## src/rtl/im_loader_if.sv

```systemverilog
// Byte-stream input and instruction-memory write port of the program loader.
// Stream rule: a byte moves on a posedge where in_valid and in_ready are both 1; in_ready never depends on in_valid.
interface im_loader_if #(
  parameter int ADDR_W = 7,
  parameter int WORD_W = 15
);
  logic [7:0]        in_data;
  logic              in_valid;
  logic              in_ready;
  logic              im_we;
  logic [ADDR_W-1:0] im_addr;
  logic [WORD_W-1:0] im_wdata;

  modport master (
    output in_data, in_valid,
    input  in_ready, im_we, im_addr, im_wdata
  );

  modport slave (
    input  in_data, in_valid,
    output in_ready, im_we, im_addr, im_wdata
  );
endinterface

```

## src/rtl/im_loader.sv

```systemverilog
// Loads a framed byte stream (count, lo/hi word bytes, XOR checksum) into instruction memory
// from address 0, holding the CPU until the load completes or aborts.
module im_loader #(
  parameter int ADDR_W = 7,
  parameter int WORD_W = 15
) (
  input  logic          clk,
  input  logic          rst,
  input  logic          start,
  im_loader_if.slave    bus,
  output logic          cpu_hold,
  output logic          busy,
  output logic          done,
  output logic          error,
  output logic [ADDR_W:0] words_loaded,
  output logic [2:0]    state_dbg
);

  localparam int DEPTH = 1 << ADDR_W;
  localparam int WL    = ADDR_W + 1;
  localparam int CW    = (WL > 8) ? WL : 8;
  // Bits of the hi byte that lie above the instruction word and must be zero.
  localparam logic [7:0] HI_MASK = 8'(8'hFF << (WORD_W - 8));

  typedef enum logic [2:0] {
    S_IDLE  = 3'd0,
    S_COUNT = 3'd1,
    S_LO    = 3'd2,
    S_HI    = 3'd3,
    S_CHECK = 3'd4,
    S_DONE  = 3'd5,
    S_ERR   = 3'd6
  } state_t;

  state_t        state, state_n;
  logic          ready, xfer, accept_start;
  logic          count_bad, hi_bad, last_word, sum_ok;
  logic          enter_done, enter_err;
  logic [CW-1:0] n_ext;
  logic [WL-1:0] count;
  logic [7:0]    lo, checksum;

  assign state_dbg    = state;
  assign bus.in_ready = ready;
  assign n_ext        = CW'(bus.in_data);
  assign count_bad    = (n_ext == '0) || (n_ext > CW'(DEPTH));
  assign hi_bad       = |(bus.in_data & HI_MASK);
  assign last_word    = (words_loaded + WL'(1)) == count;
  assign sum_ok       = (bus.in_data == checksum);
  assign xfer         = bus.in_valid & ready;
  assign accept_start = start && (state == S_IDLE || state == S_DONE || state == S_ERR);
  assign enter_done   = (state_n == S_DONE) && (state != S_DONE);
  assign enter_err    = (state_n == S_ERR) && (state != S_ERR);

  always_ff @(posedge clk) begin
    if (rst) state <= S_IDLE;
    else     state <= state_n;
  end

  always_comb begin
    state_n = state;
    ready   = 1'b0;
    case (state)
      S_IDLE, S_DONE, S_ERR: if (start) state_n = S_COUNT;
      S_COUNT: begin
        ready = 1'b1;
        if (xfer) state_n = count_bad ? S_ERR : S_LO;
      end
      S_LO: begin
        ready = 1'b1;
        if (xfer) state_n = S_HI;
      end
      S_HI: begin
        ready = 1'b1;
        if (xfer) begin
          if (hi_bad)         state_n = S_ERR;
          else if (last_word) state_n = S_CHECK;
          else                state_n = S_LO;
        end
      end
      S_CHECK: begin
        ready = 1'b1;
        if (xfer) state_n = sum_ok ? S_DONE : S_ERR;
      end
      default: state_n = S_IDLE;
    endcase
  end

  always_ff @(posedge clk) begin
    if (rst) begin
      bus.im_we    <= 1'b0;
      bus.im_addr  <= '0;
      bus.im_wdata <= '0;
      cpu_hold     <= 1'b0;
      busy         <= 1'b0;
      done         <= 1'b0;
      error        <= 1'b0;
      words_loaded <= '0;
      count        <= '0;
      lo           <= '0;
      checksum     <= '0;
    end else begin
      bus.im_we <= 1'b0;
      if (accept_start) begin
        done         <= 1'b0;
        error        <= 1'b0;
        words_loaded <= '0;
        checksum     <= '0;
        cpu_hold     <= 1'b1;
        busy         <= 1'b1;
      end
      if (xfer) begin
        case (state)
          S_COUNT: if (!count_bad) count <= WL'(n_ext);
          S_LO: begin
            lo       <= bus.in_data;
            checksum <= checksum ^ bus.in_data;
          end
          S_HI: begin
            checksum <= checksum ^ bus.in_data;
            // Address and count advance together, so im_addr can never pass count-1.
            if (!hi_bad) begin
              bus.im_we    <= 1'b1;
              bus.im_addr  <= words_loaded[ADDR_W-1:0];
              bus.im_wdata <= {bus.in_data[WORD_W-9:0], lo};
              words_loaded <= words_loaded + WL'(1);
            end
          end
          default: ;
        endcase
      end
      if (enter_done) done  <= 1'b1;
      if (enter_err)  error <= 1'b1;
      if (enter_done || enter_err) begin
        cpu_hold <= 1'b0;
        busy     <= 1'b0;
      end
    end
  end

endmodule
```

## src/flat_wrapper.sv

```systemverilog
// flat-port wrapper written by rule: the top's interface ports become plain ports
module im_loader_flat 
#(
  parameter int ADDR_W = 7,
  parameter int WORD_W = 15
)
  (clk, rst, start, cpu_hold, busy, done, error, words_loaded, state_dbg, bus_in_data, bus_in_valid, bus_in_ready, bus_im_we, bus_im_addr, bus_im_wdata);
  im_loader_if #(.ADDR_W(ADDR_W), .WORD_W(WORD_W)) bus_i ();
  input  logic clk;
  input  logic rst;
  input  logic start;
  output logic cpu_hold;
  output logic busy;
  output logic done;
  output logic error;
  output logic [ADDR_W:0] words_loaded;
  output logic [2:0] state_dbg;
  input wire logic [$bits(bus_i.in_data)-1:0] bus_in_data;
  input wire logic [$bits(bus_i.in_valid)-1:0] bus_in_valid;
  output wire logic [$bits(bus_i.in_ready)-1:0] bus_in_ready;
  output wire logic [$bits(bus_i.im_we)-1:0] bus_im_we;
  output wire logic [$bits(bus_i.im_addr)-1:0] bus_im_addr;
  output wire logic [$bits(bus_i.im_wdata)-1:0] bus_im_wdata;
  assign bus_i.in_data = bus_in_data;
  assign bus_i.in_valid = bus_in_valid;
  assign bus_in_ready = bus_i.in_ready;
  assign bus_im_we = bus_i.im_we;
  assign bus_im_addr = bus_i.im_addr;
  assign bus_im_wdata = bus_i.im_wdata;
  im_loader #(.ADDR_W(ADDR_W), .WORD_W(WORD_W)) u_core (.clk(clk), .rst(rst), .start(start), .bus(bus_i), .cpu_hold(cpu_hold), .busy(busy), .done(done), .error(error), .words_loaded(words_loaded), .state_dbg(state_dbg));
endmodule
```

## config.mk

```make
export PLATFORM = asap7
export DESIGN_NAME = im_loader_flat
export DESIGN_NICKNAME = d
export VERILOG_FILES = /design/src/rtl/im_loader_if.sv /design/src/rtl/im_loader.sv /design/src/flat_wrapper.sv
export SDC_FILE = /design/constraint.sdc
export NUM_CORES = 1
export LEC_CHECK = 0
export ABC_AREA = 1
export BUFFER_PORTS_ARGS = -buffer_cell BUFx2_ASAP7_75t_R
export CORE_MARGIN = 1.5
export CORE_UTILIZATION = 55
export CORNER = BC
export DETAILED_ROUTE_END_ITERATION = 8
export PLACE_DENSITY = 0.78
export SLEW_MARGIN = 25
export SYNTH_ARGS = -nofsm -noshare
export SYNTH_HDL_FRONTEND = slang
export SYNTH_SLANG_ARGS = --single-unit
```

## constraint.sdc

```tcl
# times in ps, capacitances in fF
create_clock -name clk -period 310 [get_ports clk]
set_clock_uncertainty 10 [all_clocks]
set_input_delay 31 -clock clk [delete_from_list [all_inputs] [get_ports clk]]
set_output_delay 31 -clock clk [all_outputs]
set_load 10 [all_outputs]
```

==> results of run 1 <==
==> power by group through the flow <==
stage | Combinational [mW] | Clock [mW] | Sequential, mW
finish | 0.155 | 0.224 | 0.329
floorplan | 0.134 | 0 | 0.338
global route | 0.162 | 0.234 | 0.330
CTS | 0.155 | 0.225 | 0.329
global placement | 0.152 | 0 | 0.341
detailed placement | 0.152 | 0 | 0.341
==> through the flow <==
stage	cell area, um2	worst slack [ps]	total power, mW	util (%)
after floorplan	48.4	38.7	0.473	-
after global placement	52.6	45.2	0.493	61.3
after detailed placement	52.6	38.5	0.494	61.3
after CTS	54.9	41.9	0.709	64.0
after global routing	55.0	30.5	0.726	64.1
final	55.0	39.2	0.708	64.1
==> flip-flops by register name, indices dropped and copies added (netlist names) <==
signal,cells
u_core.bus.im_wdata,15
u_core.checksum,8
u_core.count,8
u_core.lo,8
u_core.words_loaded,8
u_core.bus.im_addr,7
u_core.state_dbg,3
u_core.bus.im_we,1
u_core.cpu_hold,1
u_core.done,1
u_core.error,1
==> routing by layer <==
| layer | up-vias | global-route usage, % | share of wire (%) |
|---|---|---|---|
| M5 | 0 | 2.13 | 3.2 |
| M7 | - | 0 | 0 |
| M4 | 37 | 2.25 | 7.5 |
| M3 | 164 | 14.4 | 49 |
| M2 | 1730 | 16.3 | 40 |
| M1 | 1359 | - | - |
| M6 | 0 | 0 | 0 |
==> final cells by class <==
class | count | area share (%)
Multi-Input combinational cell | 222 | 44.5
Sequential cell | 61 | 32.4
Timing Repair Buffer | 64 | 8.70
Inverter | 87 | 7.82
Tap cell | 68 | 3.61
Clock buffer | 12 | 2.41
Clock inverter | 4 | 0.584
==> placed cells by master (no fill, tap or decap) <==
cell	synthesis	routed
NAND3x1	6	6
OAI21x1	24	24
DFFHQNx1	61	61
NAND2x2	5	5
CKINVDCx16	1	1
BUFx4f	0	2
OA211x2	26	26
AO21x1	3	3
NAND2x1	36	36
NOR3x1	4	4
AO32x1	7	7
AND2x2	11	11
BUFx6f	2	1
INVx2	5	5
XNOR2x1	2	2
INVx1	80	80
BUFx3	0	3
NOR2x2	4	4
NOR2x1	11	11
OR3x2	1	1
XOR2x2	9	9
AND5x1	1	1
INVx3	1	4
INVx5	0	1
BUFx2	18	69
AND3x1	10	10
XNOR2x2	2	2
AOI211x1	1	1
OR4x1	2	2
OA21x2	46	46
AOI21x1	11	11
BUFx24	0	1
==> worst reg2reg max path, delay by kind of cell (launching register included) <==
kind | cells | stage delay [ps]
buffers and inverters | 1 | 7
DFF | 1 | 65
xor gates and xnor gates | 1 | 19
AOI/OAI and AO/OA | 2 | 24
and+or+nand+nor | 9 | 141
==> logic make-up (layout without fill, tap and decap cells) <==
| logic type | count (synthesis) | after routing | synth area share (%) |
|---|---|---|---|
| AO/OA/AOI/OAI | 118 | 118 | 27.0 |
| buffers and inverters | 108 | 167 | 12.7 |
| AND/OR/NAND/NOR | 91 | 91 | 19.2 |
| flip-flops | 61 | 61 | 36.7 |
| XOR/XNOR | 13 | 13 | 4.37 |
==> path summary, 6_finish.rpt <==
path,start,end,slack (ps)
max,u_core.words_loaded[1],u_core.cpu_hold,39
min,bus_in_data[2],u_core.bus.im_wdata[10],5
min reg2reg,u_core.lo[0],u_core.bus.im_wdata[0],35
max reg2reg,u_core.words_loaded[1],u_core.cpu_hold,39
==> flow_summary.toml, run 1 <==
[run_status]
status = "completed"

[placement]
hpwlAfterDp_um = 642
gp_congestion = 0.560
post-place-cells = 492
io_buffers = 50

[sta]
worstMarginPinSlew_ps = 123
finalHoldViolations = 0
slew_headroom_pct = 61.5
fmax_ghz = 3.69
period_minus_slack_ps = 271
rsz0062_at_grt = "false"
whs_ps = 5.39
finalCritPeriodShare_pct = 87.4
setup_violations = 0
fin_tns_setup_ps = 0
slew_viol_final = 0

[cells_and_area]
instances_no_fill = 518
layout-drive-gt1-share_pct = 42.4
multi_input_area_um2 = 24.5
nNetsFinal = 457
antenna_cells = 0
nFillCells = 484
syn2layout_area_growth_pct = 13.5
seq_area_um2 = 17.8

[clock_tree]
cts_hold_buf = 9
htreeDepth = 3
cts.path.max_buffers = 2
clk_pin_slew_worst_paths_ps = 26
cts_tree = "built"
cts_setup_buffers = 0
insertion_delay_ps = 46
numCtsBuffers = 9
cts_resized = 0
cts-root-buf = "BUFx2"
clkSinkCount = 61

[drt]
drt-wirelength-per-cell_um = 1.70
ant_nets = 0
vias = 3290
vias_per_cell = 6.35
wl_um = 879
drc = 0
dr.pass1.iters = 4
wl_m4_um = 66
wl_m3_um = 429
drtIter0Drc = 100
wl_m2_um = 355

[worst_setup_path]
cp-end-kind = "register"
critPathKind = "reg -> reg"
cp.depth = 13
path_max_fanout = 7
startpoint_type = "register"
r2r_cells = 13
critPathMaxStageDelay_ps = 65
crit_slowest_cell = "DFFHQNx1"
cp_common_cell = "NAND2x2"
crit_arrival_ps = 302
worstPathCellList = "NOR2x2 > NAND2x2 > NOR2x2 > NAND2x2 > NAND2x2 > XNOR2x1 > NAND2x2 > OAI21x1 > NAND2x1 > AOI21x1 > NAND2x2 > INVx3 > NOR2x2"
crit_buf_inv = 1
path_delay_family = "simple AND/OR/NAND/NOR gates"
cp.required_ps = 341

[power_and_ir_drop]
powerDensity_nw_per_um2 = 12900
pwr-share-seq_pct = 46.5
p_int_mw = 0.480
pwr-share-clk_pct = 31.7
p_switching_mw = 0.228
ir_drop_uv = 4000
p_leak_nw = 37.1
p_sw_share_pct = 32.2
combPwrFrac_pct = 21.9

[floorplanning]
core-area_um2 = 85.8
rows = 34
die-width_um = 12.4
die_h_um = 12.4
initial_core_util_pct = 56.5
io_pins = 51
dieArea_um2 = 153

[yosys]
yosys.area.top_type = "DFFHQNx1"
synth_area_leaders = "DFFHQNx1 (37%), OA21x2 (9.7%), INVx1 (7.2%)"
async_flop_share_pct = 0
synth_ff_type = "DFFHQNx1"
syn-cell-area_um2 = 48.4
synth_top_area_share_pct = 36.7
yosysMostFrequentCell = "INVx1"
syn-num-nets = 403
ys_seq_area_share_pct = 36.7
ys_types = 29
syn_avg_cell_area_um2 = 0.124
ys_warn_count = 1
synthCells = 391
netlist_top_cells_count = "INVx1 (80), DFFHQNx1 (61), OA21x2 (46), NAND2x1 (36), OA211x2 (26)"
synth_seq_cells = 61

[grt]
grt_pass1_vias = 3164
grt_overflow = 0
grt_max_degree = 43
track_usage_pct = 7.21
grt_pass1_wl_um = 1440

[worst_hold_path]
hold-path-cell-count = 3
hp-class = "in -> reg"

[job]
cap_violations = 0
No activity file was read; power rests on OpenSTA's default activity.
==> run 2: changes to the inputs <==
==> constraint.sdc (replaced) <==
# times in ps, capacitances in fF
create_clock -name clk -period 310 [get_ports clk]
set_clock_uncertainty 10 [all_clocks]
set_input_delay 46.5 -clock clk [delete_from_list [all_inputs] [get_ports clk]]
set_output_delay 46.5 -clock clk [all_outputs]
set_load 10 [all_outputs]
==> run 2 against run 1 <==
Critical endpoint unchanged. Worst setup slack improved by 2.8 ps. Clock-buffer cell count did not move. Cell count down 1.9%. Global-route usage fell by 0.25 points.
==> flow_summary.toml, run 2 (same netlist as run 1, synthesis figures left out) <==
[drt]
drt-wirelength-per-cell_um = 1.67
drc = 0
wl_m3_um = 392
top_layer_used = "M5"
drtIter0Drc = 63
dr.pass1.iters = 5
vias = 3291
wl_m4_um = 68
wl_m2_um = 353
vias_per_cell = 6.48
wl_um = 847
ant_nets = 0

[sta]
fmax_ghz = 3.73
setup_violations = 0
worstMarginPinSlew_ps = 119
slew_headroom_pct = 62.7
slew_viol_final = 0
period_minus_slack_ps = 268
finalHoldViolations = 0
finalCritPeriodShare_pct = 86.4
rsz0062_at_grt = "false"
fin_tns_setup_ps = 0

[clock_tree]
cts_resized = 0
clkSinkCount = 61
htreeDepth = 3
cts.path.max_buffers = 2
cts_tree = "built"
cts_hold_buf = 0
cts_setup_buffers = 0
numCtsBuffers = 9
insertion_delay_ps = 46
cts-root-buf = "BUFx2"
clk_pin_slew_worst_paths_ps = 24

[worst_setup_path]
cp.required_ps = 340
critPathKind = "reg -> reg"
r2r_cells = 13
path_max_fanout = 7
r2r-end = "u_core.cpu_hold"
crit_arrival_ps = 298
r2r_slack_ps = 42
rr_startpoint = "u_core.words_loaded[1]"
startpoint_type = "register"
cp-end-kind = "register"

[cells_and_area]
final_cell_mix = "INVx1 (80), DFFHQNx1 (61), BUFx2 (60), OA21x2 (46), NAND2x1 (36)"
multi_input_area_um2 = 24.5
final_common_cell = "INVx1"
nFillCells = 460
layout-drive-gt1-share_pct = 41.1
syn2layout_area_growth_pct = 12.2
seq_area_um2 = 17.8
nNetsFinal = 447
top_register = "u_core.bus.im_wdata"
final_core_util_pct = 63.3
largest_reg_flops = 15
antenna_cells = 0

[floorplanning]
rows = 34
dieArea_um2 = 153
io_pins = 51
initial_core_util_pct = 56.5
die_h_um = 12.4
die-width_um = 12.4
core-area_um2 = 85.8

[grt]
grt_overflow = 0
track_usage_pct = 6.96
grt_max_degree = 39
grt_pass1_wl_um = 1400
grt_pass1_vias = 3120

[placement]
io_buffers = 50
hpwlAfterDp_um = 634
gp_congestion = 0.549

[run_status]
status = "completed"

[power_and_ir_drop]
powerDensity_nw_per_um2 = 13100
ir_drop_uv = 4990
p_leak_nw = 36.7

[worst_hold_path]
hold-path-cell-count = 2
hp-class = "in -> reg"
hold_path.startpoint = "rst"
hold_path_end = "u_core.done"

[job]
cap_violations = 0
## run 2: cell count changes in the layout (fill, tap and decap cells not counted)
| cell | before | now |
|---|---|---|
| BUFx2 | 69 | 60 |
| BUFx4f | 2 | 0 |
| BUFx12 | 0 | 1 |
## run 2: area by class of cell
class | instances | share of cell area (%)
Multi-Input combinational cell | 222 | 45.0
Sequential cell | 61 | 32.8
Inverter | 87 | 7.92
Timing Repair Buffer | 54 | 7.46
Tap cell | 68 | 3.65
Clock buffer | 12 | 2.58
Clock inverter | 4 | 0.591
## run 2: worst max-delay path: stages (launching register included)
cell	delay, ps
DFFHQNx1	65
NOR2x2	26
NAND2x2	28
NOR2x2	16
NAND2x2	12
NAND2x2	9
XNOR2x1	19
NAND2x2	12
OAI21x1	11
NAND2x1	15
AOI21x1	12
NAND2x2	13
INVx3	7
NOR2x2	6
## run 2: worst max path at each step
stage                                start                     to  slack, ps
floorplan              u_core.state_dbg[2]           u_core.error         39
finish              u_core.words_loaded[1]        u_core.cpu_hold         42
CTS                 u_core.words_loaded[1]        u_core.cpu_hold         43
detailed placement  u_core.words_loaded[1]        u_core.cpu_hold         40
global route        u_core.words_loaded[1]        u_core.cpu_hold         32
global placement       u_core.state_dbg[1]  u_core.bus.im_addr[4]         44
## run 2: per-stage QoR
stage	hold slack, ps	cells	cell area (um2)	worst slack, ps	total power, mW
CTS	1.57	508	54.3	43.2	0.717
finish	2.52	508	54.3	42.0	0.713
global placement	36.1	492	52.6	43.5	0.493
detailed placement	36.4	492	52.6	40.0	0.494
global route	1.11	508	54.3	32.1	0.734
floorplan	35.1	391	48.4	38.7	0.473
## run 2: power by group
group          internal, mW  switching [mW]
sequential            0.317          0.0117
combinational        0.0562          0.0957
clock                 0.115           0.117
total                 0.488           0.225
## run 2: metal layers
| layer | track usage [%] | up-vias |
|---|---|---|
| M7 | 0 | - |
| M6 | 0 | 0 |
| M5 | 2.43 | 0 |
| M4 | 2.02 | 39 |
| M3 | 13.6 | 168 |
| M2 | 15.9 | 1744 |
| M1 | - | 1340 |
==> run 3: changes to the inputs <==
==> constraint.sdc (replaced) <==
# times in ps, capacitances in fF
create_clock -name clk -period 260 [get_ports clk]
set_clock_uncertainty 10 [all_clocks]
set_input_delay 39 -clock clk [delete_from_list [all_inputs] [get_ports clk]]
set_output_delay 39 -clock clk [all_outputs]
set_load 10 [all_outputs]
==> run 3 against run 2 <==
Routed wire length up 4.5%. Final area up 3.1%. Critical path type unchanged. Maximum frequency up 7.7%. Worst setup slack worse by 31 ps. Hold slack better by 2.1 ps. Power up 23%. Global-route usage up 0.42 points. Cell count up 3.7%. Combinational power up 26%. Largest power group unchanged. Register-to-register slack worse by 31 ps.
==> flow_summary.toml, run 3 (same netlist as run 1, synthesis figures left out) <==
[grt]
grt_overflow = 0
grt_max_degree = 37
grt_pass1_wl_um = 1480
track_usage_pct = 7.38
grt_pass1_vias = 3159

[worst_setup_path]
worstPathCellList = "BUFx6f > CKINVDCx16 > NAND2x2 > NOR2x2 > INVx2 > NAND2x1 > XNOR2x1 > NAND2x2 > OAI21x1 > NAND2x1 > AOI21x1 > NAND2x2 > INVx3 > NOR2x2"
critPathMaxStageDelay_ps = 47
r2r_cells = 14
path_max_fanout = 7
critPathLaunch = "u_core.words_loaded[2]"
crit_arrival_ps = 278
startpoint_type = "register"
r2r_slack_ps = 11
cp.required_ps = 289
cp-end-kind = "register"
crit_slowest_cell = "DFFHQNx2"
r2r-end = "u_core.cpu_hold"
critPathKind = "reg -> reg"
cp_common_cell = "NAND2x2"
rr_startpoint = "u_core.words_loaded[2]"

[clock_tree]
cts.path.max_buffers = 2
clk_pin_slew_worst_paths_ps = 26
cts_tree = "built"
cts-root-buf = "BUFx2"
htreeDepth = 3
insertion_delay_ps = 47
numCtsBuffers = 9
clkSinkCount = 61

[floorplanning]
core-area_um2 = 85.8
die-width_um = 12.4
initial_core_util_pct = 56.5
die_h_um = 12.4
dieArea_um2 = 153
rows = 34
io_pins = 51

[drt]
wl_um = 885
drc = 0
dr.pass1.iters = 4
drtIter0Drc = 94
drt-wirelength-per-cell_um = 1.68
vias = 3334
ant_nets = 0
vias_per_cell = 6.33

[sta]
fmax_ghz = 4.02
worstMarginPinSlew_ps = 110
setup_violations = 0
fin_tns_setup_ps = 0
finalCritPeriodShare_pct = 95.7
slew_headroom_pct = 65.8
slew_viol_final = 0
period_minus_slack_ps = 249
rsz0062_at_grt = "false"
finalHoldViolations = 0

[worst_hold_path]
hold-path-cell-count = 3
hold_path_end = "u_core.error"
hp-class = "in -> reg"
hold_path.startpoint = "rst"

[cells_and_area]
largest_reg_flops = 15
instances_no_fill = 527
final_cell_mix = "INVx1 (80), BUFx2 (67), DFFHQNx1 (60), OA21x2 (46), NAND2x1 (35)"
top_register = "u_core.bus.im_wdata"
nFillCells = 481
antenna_cells = 0
nNetsFinal = 466
layout-drive-gt1-share_pct = 44.0
final_common_cell = "INVx1"
syn2layout_area_growth_pct = 15.7
stdcell_area_um2 = 56.0

[placement]
placed_cell_area_um2 = 53.5
hpwlAfterDp_um = 663
post-place-cells = 502
io_buffers = 50
gp_congestion = 0.569

[job]
cap_violations = 0

[run_status]
status = "completed"

[power_and_ir_drop]
ir_drop_uv = 4440
p_leak_nw = 38.6
powerDensity_nw_per_um2 = 15600
==> run 3: changes by cell type in the layout (fill, tap and decap cells not counted), sizes merged <==
cell | previous run | this run
BUF | 66 | 84
INV | 90 | 91
==> run 3: worst max-delay path by stage <==
stage,cells past startpoint,slack [ps],endpoint
final,14,11,u_core.cpu_hold
after global routing,13,1,u_core.cpu_hold
after CTS,13,8,u_core.cpu_hold
after detailed placement,13,7,u_core.cpu_hold
after global placement,13,11,u_core.cpu_hold
after floorplan,12,0.2,u_core.error
==> run 3: layout make-up <==
cell class                 instances  area, um2  area share [%]
tap                               68       1.98            3.54
multi-input combinational        222       24.5            43.8
sequential                        61       17.8            31.8
clock inverter                     5      0.467           0.833
clock buffer                      11       1.33            2.37
inverter                          87       4.30            7.68
timing repair buffer              73       5.60            10.0
==> run 3: critical path: cells and delay by family (launching register included) <==
| family | cells | cell delay, ps |
|---|---|---|
| simple gates | 7 | 94 |
| buf+inv | 4 | 41 |
| flops | 1 | 47 |
| compound gates | 2 | 24 |
| xor+xnor | 1 | 20 |
==> run 3: routing by layer <==
| layer | wire length (um) | vias to the layer above | part of all wire, % | GRT usage, % |
|---|---|---|---|---|
| M1 | - | 1377 | - | - |
| M2 | 358 | 1753 | 40 | 16.5 |
| M3 | 430 | 167 | 49 | 14.6 |
| M4 | 69 | 37 | 7.8 | 2.54 |
| M5 | 26 | 0 | 2.9 | 2.32 |
| M6 | 0 | 0 | 0 | 0 |
| M7 | 0 | - | 0 | 0 |
==> run 3: power breakdown <==
group	internal, mW	total [mW]	leakage [nW]	switching, mW
combinational	0.0739	0.192	27.1	0.118
sequential	0.379	0.392	10.1	0.0131
clock	0.138	0.290	1.44	0.152
==> run 3: what timing repair did <==
action	4_1_cts	5_1_grt
hold buffers	4	4
endpoints found under the setup margin	0	1
hold endpoints to repair	8	4
gates resized for setup	0	0
setup buffers	0	1
==> run 3: through the flow <==
step / hold WS (ps) / util [%] / total power [mW] / setup slack [ps]
global placement: 36.1 / 62.4 / 0.594 / 10.9
CTS: 0.403 / 64.8 / 0.875 / 7.74
finish: 4.57 / 65.3 / 0.874 / 11.1
floorplan: 34.6 / - / 0.565 / 0.173
global route: 2.47 / 65.3 / 0.896 / 1.41
detailed placement: 36.3 / 62.4 / 0.596 / 7.18
